`src/rtl/sad_decision_pipe.sv`:
```
// sad_decision_pipe
//   Streaming sum-of-absolute-differences unit. Each beat carries LANES
//   unsigned pixels from the frame block and LANES from the window block.
//   Over BEATS beats the per-lane absolute differences are accumulated. A
//   match decision (SAD < threshold) is then issued. When early termination
//   is enabled, the block is abandoned as soon as the running SAD reaches the
//   threshold, and its remaining beats are drained.
//
// Ports
//   clk, reset      clock, synchronous active-high reset
//   io_in_valid     beat valid
//   io_in_ready     beat accepted when valid && ready
//   io_fBlock       frame pixels, lane i = [i*PIX_W +: PIX_W]
//   io_wBlock       window pixels, same packing
//   io_threshold    match threshold, captured with beat 0
//   io_early_en     early-termination enable, captured with beat 0
//   io_out_valid    result valid
//   io_out_ready    result consumed when valid && ready
//   io_decision     1 = match (SAD < threshold)
//   io_sad          final or partial SAD
//   io_early        result produced by early termination
module sad_decision_pipe #(
   parameter int LANES = 4,
   parameter int PIX_W = 8,
   parameter int BEATS = 16,
   parameter int SAD_W = PIX_W + $clog2(LANES * BEATS)
) (
   input  logic                     clk,
   input  logic                     reset,
   input  logic                     io_in_valid,
   output logic                     io_in_ready,
   input  logic [LANES*PIX_W-1:0]   io_fBlock,
   input  logic [LANES*PIX_W-1:0]   io_wBlock,
   input  logic [SAD_W-1:0]         io_threshold,
   input  logic                     io_early_en,
   output logic                     io_out_valid,
   input  logic                     io_out_ready,
   output logic                     io_decision,
   output logic [SAD_W-1:0]         io_sad,
   output logic                     io_early
);

   localparam int CNT_W = (BEATS > 1) ? $clog2(BEATS) : 1;
   localparam logic [CNT_W-1:0] CNT_LAST = CNT_W'(BEATS - 1);

   typedef enum logic [1:0] {
      ST_ACC    = 2'd0,
      ST_RESULT = 2'd1,
      ST_DRAIN  = 2'd2
   } state_t;

   state_t              state_r;
   logic [CNT_W-1:0]    in_cnt_r;
   logic [SAD_W-1:0]    acc_r;
   logic [SAD_W-1:0]    thr_r;
   logic                early_en_r;
   logic                s1_valid_r;
   logic                s1_last_r;
   logic [SAD_W-1:0]    s1_sum_r;
   logic                in_ready_r;
   logic                out_valid_r;
   logic                decision_r;
   logic [SAD_W-1:0]    sad_r;
   logic                early_r;

   logic                accept_s;
   logic                last_beat_s;
   logic [CNT_W-1:0]    cnt_next_s;
   logic [SAD_W-1:0]    beat_sum_s;
   logic [SAD_W-1:0]    nsum_s;

   function automatic logic [PIX_W-1:0] abs_diff(input logic [PIX_W-1:0] a,
                                                 input logic [PIX_W-1:0] b);
      if (a >= b) begin
         abs_diff = a - b;
      end else begin
         abs_diff = b - a;
      end
   endfunction

   function automatic logic [SAD_W-1:0] lane_sad(input logic [LANES*PIX_W-1:0] f,
                                                 input logic [LANES*PIX_W-1:0] w);
      logic [SAD_W-1:0] s;
      s = {SAD_W{1'b0}};
      for (int i = 0; i < LANES; i++) begin
         s = s + SAD_W'(abs_diff(f[i*PIX_W +: PIX_W], w[i*PIX_W +: PIX_W]));
      end
      return s;
   endfunction

   // Beat handshake, beat counter successor, incoming lane SAD and running sum.
   always_comb begin
      accept_s    = io_in_valid & in_ready_r;
      last_beat_s = (in_cnt_r == CNT_LAST);
      if (last_beat_s) begin
         cnt_next_s = {CNT_W{1'b0}};
      end else begin
         cnt_next_s = in_cnt_r + CNT_W'(1);
      end
      beat_sum_s = lane_sad(io_fBlock, io_wBlock);
      nsum_s     = acc_r + s1_sum_r;
   end

   // Control FSM, S1 stage, accumulator and registered result outputs.
   always_ff @(posedge clk) begin
      if (reset) begin
         state_r     <= ST_ACC;
         in_cnt_r    <= {CNT_W{1'b0}};
         acc_r       <= {SAD_W{1'b0}};
         thr_r       <= {SAD_W{1'b0}};
         early_en_r  <= 1'b0;
         s1_valid_r  <= 1'b0;
         s1_last_r   <= 1'b0;
         s1_sum_r    <= {SAD_W{1'b0}};
         in_ready_r  <= 1'b0;
         out_valid_r <= 1'b0;
         decision_r  <= 1'b0;
         sad_r       <= {SAD_W{1'b0}};
         early_r     <= 1'b0;
      end else begin
         // The beat counter tracks block position even for discarded beats,
         // so the drain knows where the block boundary is.
         if (accept_s) begin
            in_cnt_r <= cnt_next_s;
         end
         case (state_r)
            ST_ACC: begin
               if (s1_valid_r && s1_last_r) begin
                  state_r     <= ST_RESULT;
                  out_valid_r <= 1'b1;
                  sad_r       <= nsum_s;
                  decision_r  <= (nsum_s < thr_r);
                  early_r     <= 1'b0;
                  s1_valid_r  <= 1'b0;
                  in_ready_r  <= 1'b0;
               end else if (s1_valid_r && early_en_r && (nsum_s >= thr_r)) begin
                  // A beat accepted in this cycle belongs to the abandoned
                  // block and is dropped.
                  state_r     <= ST_RESULT;
                  out_valid_r <= 1'b1;
                  sad_r       <= nsum_s;
                  decision_r  <= 1'b0;
                  early_r     <= 1'b1;
                  s1_valid_r  <= 1'b0;
                  in_ready_r  <= 1'b0;
               end else begin
                  if (s1_valid_r) begin
                     acc_r <= nsum_s;
                  end
                  s1_valid_r <= accept_s;
                  if (accept_s) begin
                     s1_sum_r  <= beat_sum_s;
                     s1_last_r <= last_beat_s;
                  end
                  if (accept_s && (in_cnt_r == {CNT_W{1'b0}})) begin
                     thr_r      <= io_threshold;
                     early_en_r <= io_early_en;
                  end
                  // Stop accepting once the last beat sits in S1; the next
                  // block must not start until the result has left.
                  in_ready_r <= !(accept_s && last_beat_s);
               end
            end
            ST_RESULT: begin
               if (io_out_ready) begin
                  out_valid_r <= 1'b0;
                  acc_r       <= {SAD_W{1'b0}};
                  in_ready_r  <= 1'b1;
                  if (in_cnt_r != {CNT_W{1'b0}}) begin
                     state_r <= ST_DRAIN;
                  end else begin
                     state_r <= ST_ACC;
                  end
               end
            end
            ST_DRAIN: begin
               in_ready_r <= 1'b1;
               if (accept_s && last_beat_s) begin
                  state_r <= ST_ACC;
               end
            end
            default: begin
               state_r     <= ST_ACC;
               s1_valid_r  <= 1'b0;
               in_ready_r  <= 1'b0;
               out_valid_r <= 1'b0;
            end
         endcase
      end
   end

   assign io_in_ready  = in_ready_r;
   assign io_out_valid = out_valid_r;
   assign io_decision  = decision_r;
   assign io_sad       = sad_r;
   assign io_early     = early_r;

endmodule

```
`config.mk`:
```
export PLATFORM = ihp-sg13g2
export DESIGN_NAME = sad_decision_pipe
export DESIGN_NICKNAME = d
export VERILOG_FILES = /design/src/rtl/sad_decision_pipe.sv
export SDC_FILE = /design/constraint.sdc
export NUM_CORES = 1
export LEC_CHECK = 0
export BUFFER_PORTS_ARGS = -buffer_cell sg13g2_buf_4
export CELL_PAD_IN_SITES_DETAIL_PLACEMENT = 1
export CELL_PAD_IN_SITES_GLOBAL_PLACEMENT = 2
export CORE_AREA = 24 24 207 210
export CTS_CLUSTER_DIAMETER = 100
export CTS_CLUSTER_SIZE = 5
export DETAILED_ROUTE_END_ITERATION = 10
export DIE_AREA = 0 0 231 234
export PLACE_DENSITY_LB_ADDON = 0.3
export SYNTH_ARGS = -nofsm -noshare
export SYNTH_HDL_FRONTEND = slang
export SYNTH_SLANG_ARGS = --single-unit
```
`constraint.sdc`:
```
create_clock -name clk -period 7.52 [get_ports clk]
set_clock_uncertainty 0.15 [all_clocks]
set_input_delay 0.376 -clock clk [delete_from_list [all_inputs] [get_ports clk]]
set_output_delay 0.376 -clock clk [all_outputs]
set_load 0.1 [all_outputs]
```
`ihp-sg13g2_excerpts/config.mk`:
```
# From ihp-sg13g2/config.mk (excerpt)
# A value set with ?= is a default, which the design's own settings replace.
export DONT_USE_CELLS += \
sg13g2_lgcp_1 \
sg13g2_sighold \
sg13g2_slgcp_1 \
sg13g2_dfrbp_2
export MIN_ROUTING_LAYER    ?= Metal2
export MAX_ROUTING_LAYER    ?= Metal5
```
`ihp-sg13g2_excerpts/tech.lef`:
```
# From ihp-sg13g2/lef/sg13g2_tech.lef (excerpt)
LAYER Metal1
  TYPE ROUTING ;
  DIRECTION HORIZONTAL ;
  PITCH 0.42 ;
  WIDTH 0.16 ;
END Metal1
LAYER Metal2
  TYPE ROUTING ;
  DIRECTION VERTICAL ;
  PITCH 0.48 ;
  WIDTH 0.20 ;
END Metal2
LAYER Metal3
  TYPE ROUTING ;
  DIRECTION HORIZONTAL ;
  PITCH 0.42 ;
  WIDTH 0.20 ;
END Metal3
LAYER Metal4
  TYPE ROUTING ;
  DIRECTION VERTICAL ;
  PITCH 0.48 ;
  WIDTH 0.20 ;
END Metal4
LAYER Metal5
  TYPE ROUTING ;
  DIRECTION HORIZONTAL ;
  PITCH 0.42 ;
  WIDTH 0.20 ;
END Metal5
# From ihp-sg13g2/lef/sg13g2_stdcell.lef (excerpt)
SITE CoreSite
  CLASS CORE ;
  SIZE 0.48 BY 3.78 ;
END CoreSite
```
`ihp-sg13g2_excerpts/setRC.tcl`:
```
# From ihp-sg13g2/setRC.tcl (excerpt)
# kohm/um and pF/um, for estimates until the routed wires are extracted.
set_layer_rc -layer Metal2 -resistance 2.53519E-03 -capacitance 1.69121E-04
set_layer_rc -layer Metal3 -resistance 1.54329E-03 -capacitance 1.82832E-04
set_layer_rc -layer Metal4 -resistance 6.31424E-04 -capacitance 1.66454E-04
set_layer_rc -layer Metal5 -resistance 6.84051E-04 -capacitance 8.57431E-05
set_wire_rc -signal -resistance 2.07259E-03 -capacitance 1.73072E-04
set_wire_rc -clock -resistance 2.48603E-03 -capacitance 1.44812E-04
```
`ihp-sg13g2_excerpts/cells.lib`:
```
/* Parts of the Liberty data used for synthesis and timing (excerpt, values as in the source).
   Cells: for some kinds of gate, the type with the most total area after synthesis. It also covers
   part of the worst setup path after layout. Some of that path's arcs have their delay table, with
   only the index points near the path's slews and loads. Of an arc's conditions, only those that
   set its delay on the path are kept. Further tables are examples, with their first few index
   points only. Everything else is left out. */
/* ihp-sg13g2/lib/sg13g2_stdcell_typ_1p20V_25C.lib */
library (sg13g2_stdcell_typ_1p20V_25C) {
  delay_model : table_lookup;
  capacitive_load_unit (1,pf);
  leakage_power_unit : "1pW";
  time_unit : "1ns";
  voltage_unit : "1V";
  nom_temperature : 25;
  nom_voltage : 1.2;
  operating_conditions (sg13g2_stdcell_typ_1p20V_25C) {
    process : 1;
    temperature : 25;
    voltage : 1.2;
  }
  lu_table_template (TIMING_DELAY_7x7ds1) {
    variable_1 : input_net_transition;
    variable_2 : total_output_net_capacitance;
  }
  power_lut_template (passive_POWER_7x1ds1) {
    variable_1 : input_transition_time;
  }
  cell (sg13g2_a21oi_1) {
    area : 9.072;
    cell_leakage_power : 114.477;
    pin (Y) {
      direction : "output";
      function : "!((A1*A2)+B1)";
    }
    pin (A1) {
      direction : "input";
      capacitance : 0.00301392;
    }
    pin (A2) {
      direction : "input";
      capacitance : 0.00304949;
    }
    pin (B1) {
      direction : "input";
      capacitance : 0.00287829;
    }
  }
  cell (sg13g2_a221oi_1) {
    area : 14.5152;
    pin (Y) {
      direction : "output";
      function : "!((A1*A2)+(B1*B2)+C1)";
      timing () {
        related_pin : "B1";
        timing_sense : negative_unate;
        timing_type : combinational;
        when : "(A1 * !A2 * B2 * !C1)";
        cell_rise (TIMING_DELAY_7x7ds1) {
          index_1 ("0.0966, 0.174");
          index_2 ("0.001, 0.0234");
          values ( \
            "0.122105, 0.32595", \
            "0.141586, 0.351917" \
          );
        }
      }
    }
    pin (A1) {
      direction : "input";
      capacitance : 0.00296655;
    }
    pin (A2) {
      direction : "input";
      capacitance : 0.00300247;
    }
    pin (B1) {
      direction : "input";
      capacitance : 0.00292453;
    }
    pin (B2) {
      direction : "input";
      capacitance : 0.00302059;
    }
    pin (C1) {
      direction : "input";
      capacitance : 0.0028559;
    }
  }
  cell (sg13g2_dfrbpq_1) {
    area : 48.9888;
    cell_leakage_power : 510.516;
    pin (Q) {
      direction : "output";
      function : "IQ";
    }
    pin (CLK) {
      direction : "input";
      capacitance : 0.00276968;
      internal_power () {
        rise_power (passive_POWER_7x1ds1) {
          index_1 ("0.0186, 0.0966, 0.174");
          values ( \
            "0.0110468, 0.0106605, 0.0106869" \
          );
        }
      }
    }
    pin (D) {
      direction : "input";
      capacitance : 0.00141962;
    }
    pin (RESET_B) {
      direction : "input";
      capacitance : 0.00508666;
    }
    ff (IQ,IQN) {
      clear : "RESET_B'";
      clocked_on : "CLK";
      next_state : "D";
    }
  }
  cell (sg13g2_nor4_2) {
    area : 21.7728;
    pin (Y) {
      direction : "output";
      function : "!(A+B+C+D)";
      timing () {
        related_pin : "C";
        timing_sense : negative_unate;
        timing_type : combinational;
        cell_fall (TIMING_DELAY_7x7ds1) {
          index_1 ("0.0966, 0.174, 0.3294");
          index_2 ("0.001, 0.0468");
          values ( \
            "0.0563988, 0.127426", \
            "0.0725338, 0.163737", \
            "0.0937531, 0.218597" \
          );
        }
      }
    }
    pin (A) {
      direction : "input";
      capacitance : 0.00575888;
    }
    pin (B) {
      direction : "input";
      capacitance : 0.00571716;
    }
    pin (C) {
      direction : "input";
      capacitance : 0.00567206;
    }
    pin (D) {
      direction : "input";
      capacitance : 0.00553397;
    }
  }
  cell (sg13g2_o21ai_1) {
    area : 9.072;
    cell_leakage_power : 126.64;
    pin (Y) {
      direction : "output";
      function : "!((A1+A2)*B1)";
      timing () {
        related_pin : "A2";
        timing_sense : negative_unate;
        timing_type : combinational;
        cell_rise (TIMING_DELAY_7x7ds1) {
          index_1 ("0.0186, 0.0966");
          index_2 ("0.001, 0.0234");
          values ( \
            "0.0584838, 0.216364", \
            "0.0878974, 0.251992" \
          );
        }
      }
    }
    pin (A1) {
      direction : "input";
      capacitance : 0.00337155;
    }
    pin (A2) {
      direction : "input";
      capacitance : 0.0033406;
    }
    pin (B1) {
      direction : "input";
      capacitance : 0.00320963;
    }
  }
  cell (sg13g2_or2_1) {
    area : 9.072;
    pin (X) {
      direction : "output";
      function : "(A+B)";
      timing () {
        related_pin : "B";
        timing_sense : positive_unate;
        timing_type : combinational;
        cell_rise (TIMING_DELAY_7x7ds1) {
          index_1 ("0.0966, 0.174");
          index_2 ("0.001, 0.0234");
          values ( \
            "0.0863646, 0.152687", \
            "0.107793, 0.174958" \
          );
        }
      }
    }
    pin (A) {
      direction : "input";
      capacitance : 0.00246875;
    }
    pin (B) {
      direction : "input";
      capacitance : 0.00229712;
    }
  }
  cell (sg13g2_xnor2_1) {
    area : 14.5152;
    cell_leakage_power : 194.767;
    pin (Y) {
      direction : "output";
      function : "!(A^B)";
    }
    pin (A) {
      direction : "input";
      capacitance : 0.00562179;
    }
    pin (B) {
      direction : "input";
      capacitance : 0.00508831;
    }
  }
}
```
* The excerpt's cells in the synthesized netlist *
cells by type
  cell type         count  total area (um^2)
  dfrbpq_1          65     3184.3
  a21oi_1           105    952.6
  o21ai_1           103    934.4
  xnor2_1           61     885.4
  a221oi_1          26     377.4
  or2_1             13     117.9
  nor4_2            4      87.1
  other types (32)  697    6623.8
  all cells         1074   13162.9

* Slew, load and delay along the final worst setup path *
With extracted wires. A load is pins plus wire; the timer also models wire resistance, so a delay can differ from the table's value at that load.

start of the path
  path kind = register -> register
  launch clock arrival = 0.2947 ns

arcs
  cell type  arc     edges       wire delay to the input (ns)  input transition (ns)  output load (pF)  cell delay (ns)
  dfrbpq_1   CLK->Q  rise->fall  0.0000                        0.0266                 0.0311            0.2296
  a22oi_1    A1->Y   fall->rise  0.0005                        0.1008                 0.0088            0.1307
  o21ai_1    A2->Y   rise->fall  0.0001                        0.1152                 0.0200            0.1591
  a221oi_1   B1->Y   fall->rise  0.0002                        0.1355                 0.0064            0.1823
  nor3_2     C->Y    rise->fall  0.0000                        0.1515                 0.0082            0.0661
  a221oi_1   B2->Y   fall->rise  0.0000                        0.0454                 0.0200            0.2865
  nor4_2     C->Y    rise->fall  0.0003                        0.3042                 0.0106            0.1154
  o21ai_1    A2->Y   fall->rise  0.0001                        0.0787                 0.0156            0.1867
  buf_1      A->X    rise->rise  0.0002                        0.1849                 0.0270            0.1828
  or2_1      B->X    rise->rise  0.0003                        0.1167                 0.0211            0.1516
  o21ai_1    A1->Y   rise->fall  0.0001                        0.0937                 0.0039            0.0856
  or2_1      A->X    fall->fall  0.0000                        0.0493                 0.0044            0.1140
  a22oi_1    A2->Y   fall->rise  0.0000                        0.0317                 0.0039            0.0836
  o21ai_1    B1->Y   rise->fall  0.0000                        0.0771                 0.0118            0.0985
  o21ai_1    A2->Y   fall->rise  0.0002                        0.0934                 0.0211            0.2334
  nor2b_1    B_N->Y  rise->rise  0.0001                        0.2366                 0.0096            0.1898
  buf_1      A->X    rise->rise  0.0001                        0.1086                 0.0406            0.1998
  buf_1      A->X    rise->rise  0.0013                        0.1705                 0.0350            0.2019
  buf_1      A->X    rise->rise  0.0005                        0.1486                 0.0462            0.2270
  mux2_1     S->X    rise->fall  0.0004                        0.1933                 0.0081            0.2179
  nor2_1     B->Y    fall->rise  0.0001                        0.0510                 0.0054            0.0723

end of the path
  arrival time = 3.7140 ns
  data required time = 7.5360 ns
  setup slack = 3.8220 ns

==> reports/summary.txt <==
endpoints failing hold -> 0
worst endpoint required time -> 7.54 ns
final antenna-violating net count -> 0
Avg Inst Size Synth -> 12.3 um2
endpoints failing setup -> 0
worst min path class -> in2reg
failing checks -> max-fanout violations
drt total wl -> 30,000 um
hold-fix buffers at CTS -> 0
Area after DPL -> 14,600 um2
top_reg_cell synth -> dfrbpq_1
worst hold margin -> 0.0716 ns
design area -> 15,400 um2
post-CTS sizing -> 0
setup TNS -> 0 ns
share of layout cells above drive strength 1 -> 0.126
area of the multi-input gates -> 9030 um2
worst skew pair latency -> 0.30 ns
drt via density -> 5.92
IO Count -> 101
PwrDens -> 97.7 nW/um2
CTS Buf Count -> 17
Clock Root Buffer -> buf_8
FMAX -> 0.270 GHz
Port Buffers -> 100
Cell variety after synth -> 39
synth top area cells -> dfrbpq_1 24%, a21oi_1 7.2%, o21ai_1 7.1%
vias in the first global route -> 7,851
GRT Residual Overflow -> 0
TritonCTS clock tree -> done
WL Metal2 -> 16,200 um
num rows -> 48
CTS Buffer Depth -> 2
Peak VDD IR -> 1.69 mV
total power -> 0.00151 W
clock sinks -> 65
Initial Utilization -> 0.397
DRT Pass-1 Iters -> 4
Final Slew Violations -> 0
GRT Overall Usage -> 0.0737
# H-tree levels -> 4
Tightest Pin Transition -> 0.453 ns
max_slew headroom -> 0.819
Post-CTS Setup Inserts -> 0
Pleak -> 1070 nW
# diodes -> 0
Final Util -> 0.466
first-pass GRT wire length -> 48,400 um
YS warnings -> 1
DR WL Metal3 -> 13,500 um
worst endpoint data arrival time -> 3.71 ns
Period minus WS final -> 3.70 ns
largest area contributor in the synthesized netlist -> dfrbpq_1
final weighted congestion in routability-driven placement -> 0.531
kind of critical path -> reg2reg
RSZ-0062 raised after global routing -> false
status -> complete, but fails checks
Netlist Area Pre-Place -> 13,200 um2
initial drt markers -> 257
max-fanout violation count -> 1
nets -> 1,306
DR WL Metal4 -> 356 um
Crit. End Element -> flop
top cell type's share of synthesized area -> 0.242
DRC -> 0
CP Max Fanout -> 8
period utilization -> 0.492
#FFs+latches synth -> 65
Reg clk slew, reported paths -> 0.03 ns
Die Span Y -> 234 um
Fill cells -> 2,478
Seq/Total Area, Yosys -> 0.242
Core ar. -> 33,200 um2
area delta synth->final -> 17.4%
Synth Instances -> 1,074
Die Area -> 54,100 um2
# Taps -> 0
pin count of the biggest net entering global routing -> 17
wire per inst -> 24.3 um
Max Cap Violations -> 0
via count -> 7,320
FF/Latch Area -> 3180 um2
Die W -> 231 um
hpwl dp -> 24,900 um
Setup crit start kind -> flop
initial antenna violation count -> 0
==> critical path, stage by stage (launching register included) <==
cell and delay (ns):
dfrbpq_1 0.23, a22oi_1 0.13, o21ai_1 0.16, a221oi_1 0.18, nor3_2 0.07, a221oi_1 0.29
nor4_2 0.12, o21ai_1 0.19, buf_1 0.18, or2_1 0.15, o21ai_1 0.09, or2_1 0.11
a22oi_1 0.08, o21ai_1 0.10, o21ai_1 0.23, nor2b_1 0.19, buf_1 0.20, buf_1 0.20
buf_1 0.23, mux2_1 0.22, nor2_1 0.07
==> area by class of cell <==
class / count / share of cell area
Multi-Input combinational cell: 895 / 0.584
Tie cell: 65 / 0.0305
Sequential cell: 65 / 0.206
Clock buffer: 17 / 0.0485
Inverter: 51 / 0.0181
Timing Repair Buffer: 128 / 0.107
Clock inverter: 15 / 0.00529
==> layout by cell type, fill, tap and decap left out, types with 13 or more instances in the layout <==
cell      count
nand2b_1     52
buf_16       16
nor2b_1      41
a21o_1       24
xnor2_1      61
dfrbpq_1     65
buf_1        28
o21ai_1     103
nor2_1      112
nor3_1       20
nand3_1      34
inv_1        65
a22oi_1      16
tiehi        65
or2_1        13
xor2_1       33
nor4_1       16
nand2_1     117
and2_1       23
mux2_1       21
a21oi_1     105
buf_4       100
a221oi_1     26
==> synthesized netlist by cell type (20+ instances only) <==
cell type	count
a21o_1	24
a21oi_1	105
a221oi_1	26
and2_1	23
buf_1	28
dfrbpq_1	65
inv_1	50
mux2_1	21
nand2_1	117
nand2b_1	52
nand3_1	34
nor2_1	112
nor2b_1	41
nor3_1	20
o21ai_1	103
xnor2_1	61
xor2_1	33
==> sequential cells by signal, indices dropped and copies added, names as in the netlist <==
name and cells:
io_decision 1, s1_sum_r 10, io_early 1, io_sad 14
early_en_r 1, thr_r 14, io_out_valid 1, io_in_ready 1
in_cnt_r 4, acc_r 14, state_r 2, s1_valid_r 1
s1_last_r 1
==> stage by stage <==
step                      worst slack (ns)  instances
final                                 3.82       1236
after global routing                  3.43       1236
after CTS                             3.82       1236
after detailed placement              3.84       1204
after global placement                3.95       1204
after floorplan                       4.63       1138
==> where the power goes <==
part / internal (W) / total (W) / switching (W)
sequential: 0.000496 / 0.000511 / 0.0000156
combinational: 0.000235 / 0.000538 / 0.000303
clock: 0.000324 / 0.000460 / 0.000135
==> worst paths after layout <==
kind         startpoint  slack (ns)           end  cells past startpoint
min reg2reg    thr_r[4]        0.15      thr_r[4]                      2
min               reset        0.07  io_out_valid                      2
max            acc_r[0]        3.82     io_sad[4]                     20
max reg2reg    acc_r[0]        3.82     io_sad[4]                     20
==> metal layers <==
layer / vias up / GRT usage / share of wire
Metal5: - / 0 / 0
Metal4: 0 / 0.000566 / 0.012
Metal2: 3284 / 0.181 / 0.54
Metal1: 3969 / - / -
Metal3: 67 / 0.120 / 0.45
==> cell families (layout without fill, tap and decap cells) <==
logic type      Yosys count  in the layout  synth area share
xor+xnor                 94             94             0.104
mux                      21             21            0.0289
flops                    65             65             0.242
other cells               1             65          0.000551
compound gates          286            286             0.222
buf+inv                 113            211            0.0718
simple gates            494            494             0.332
Power figures use the tool's default switching activity.
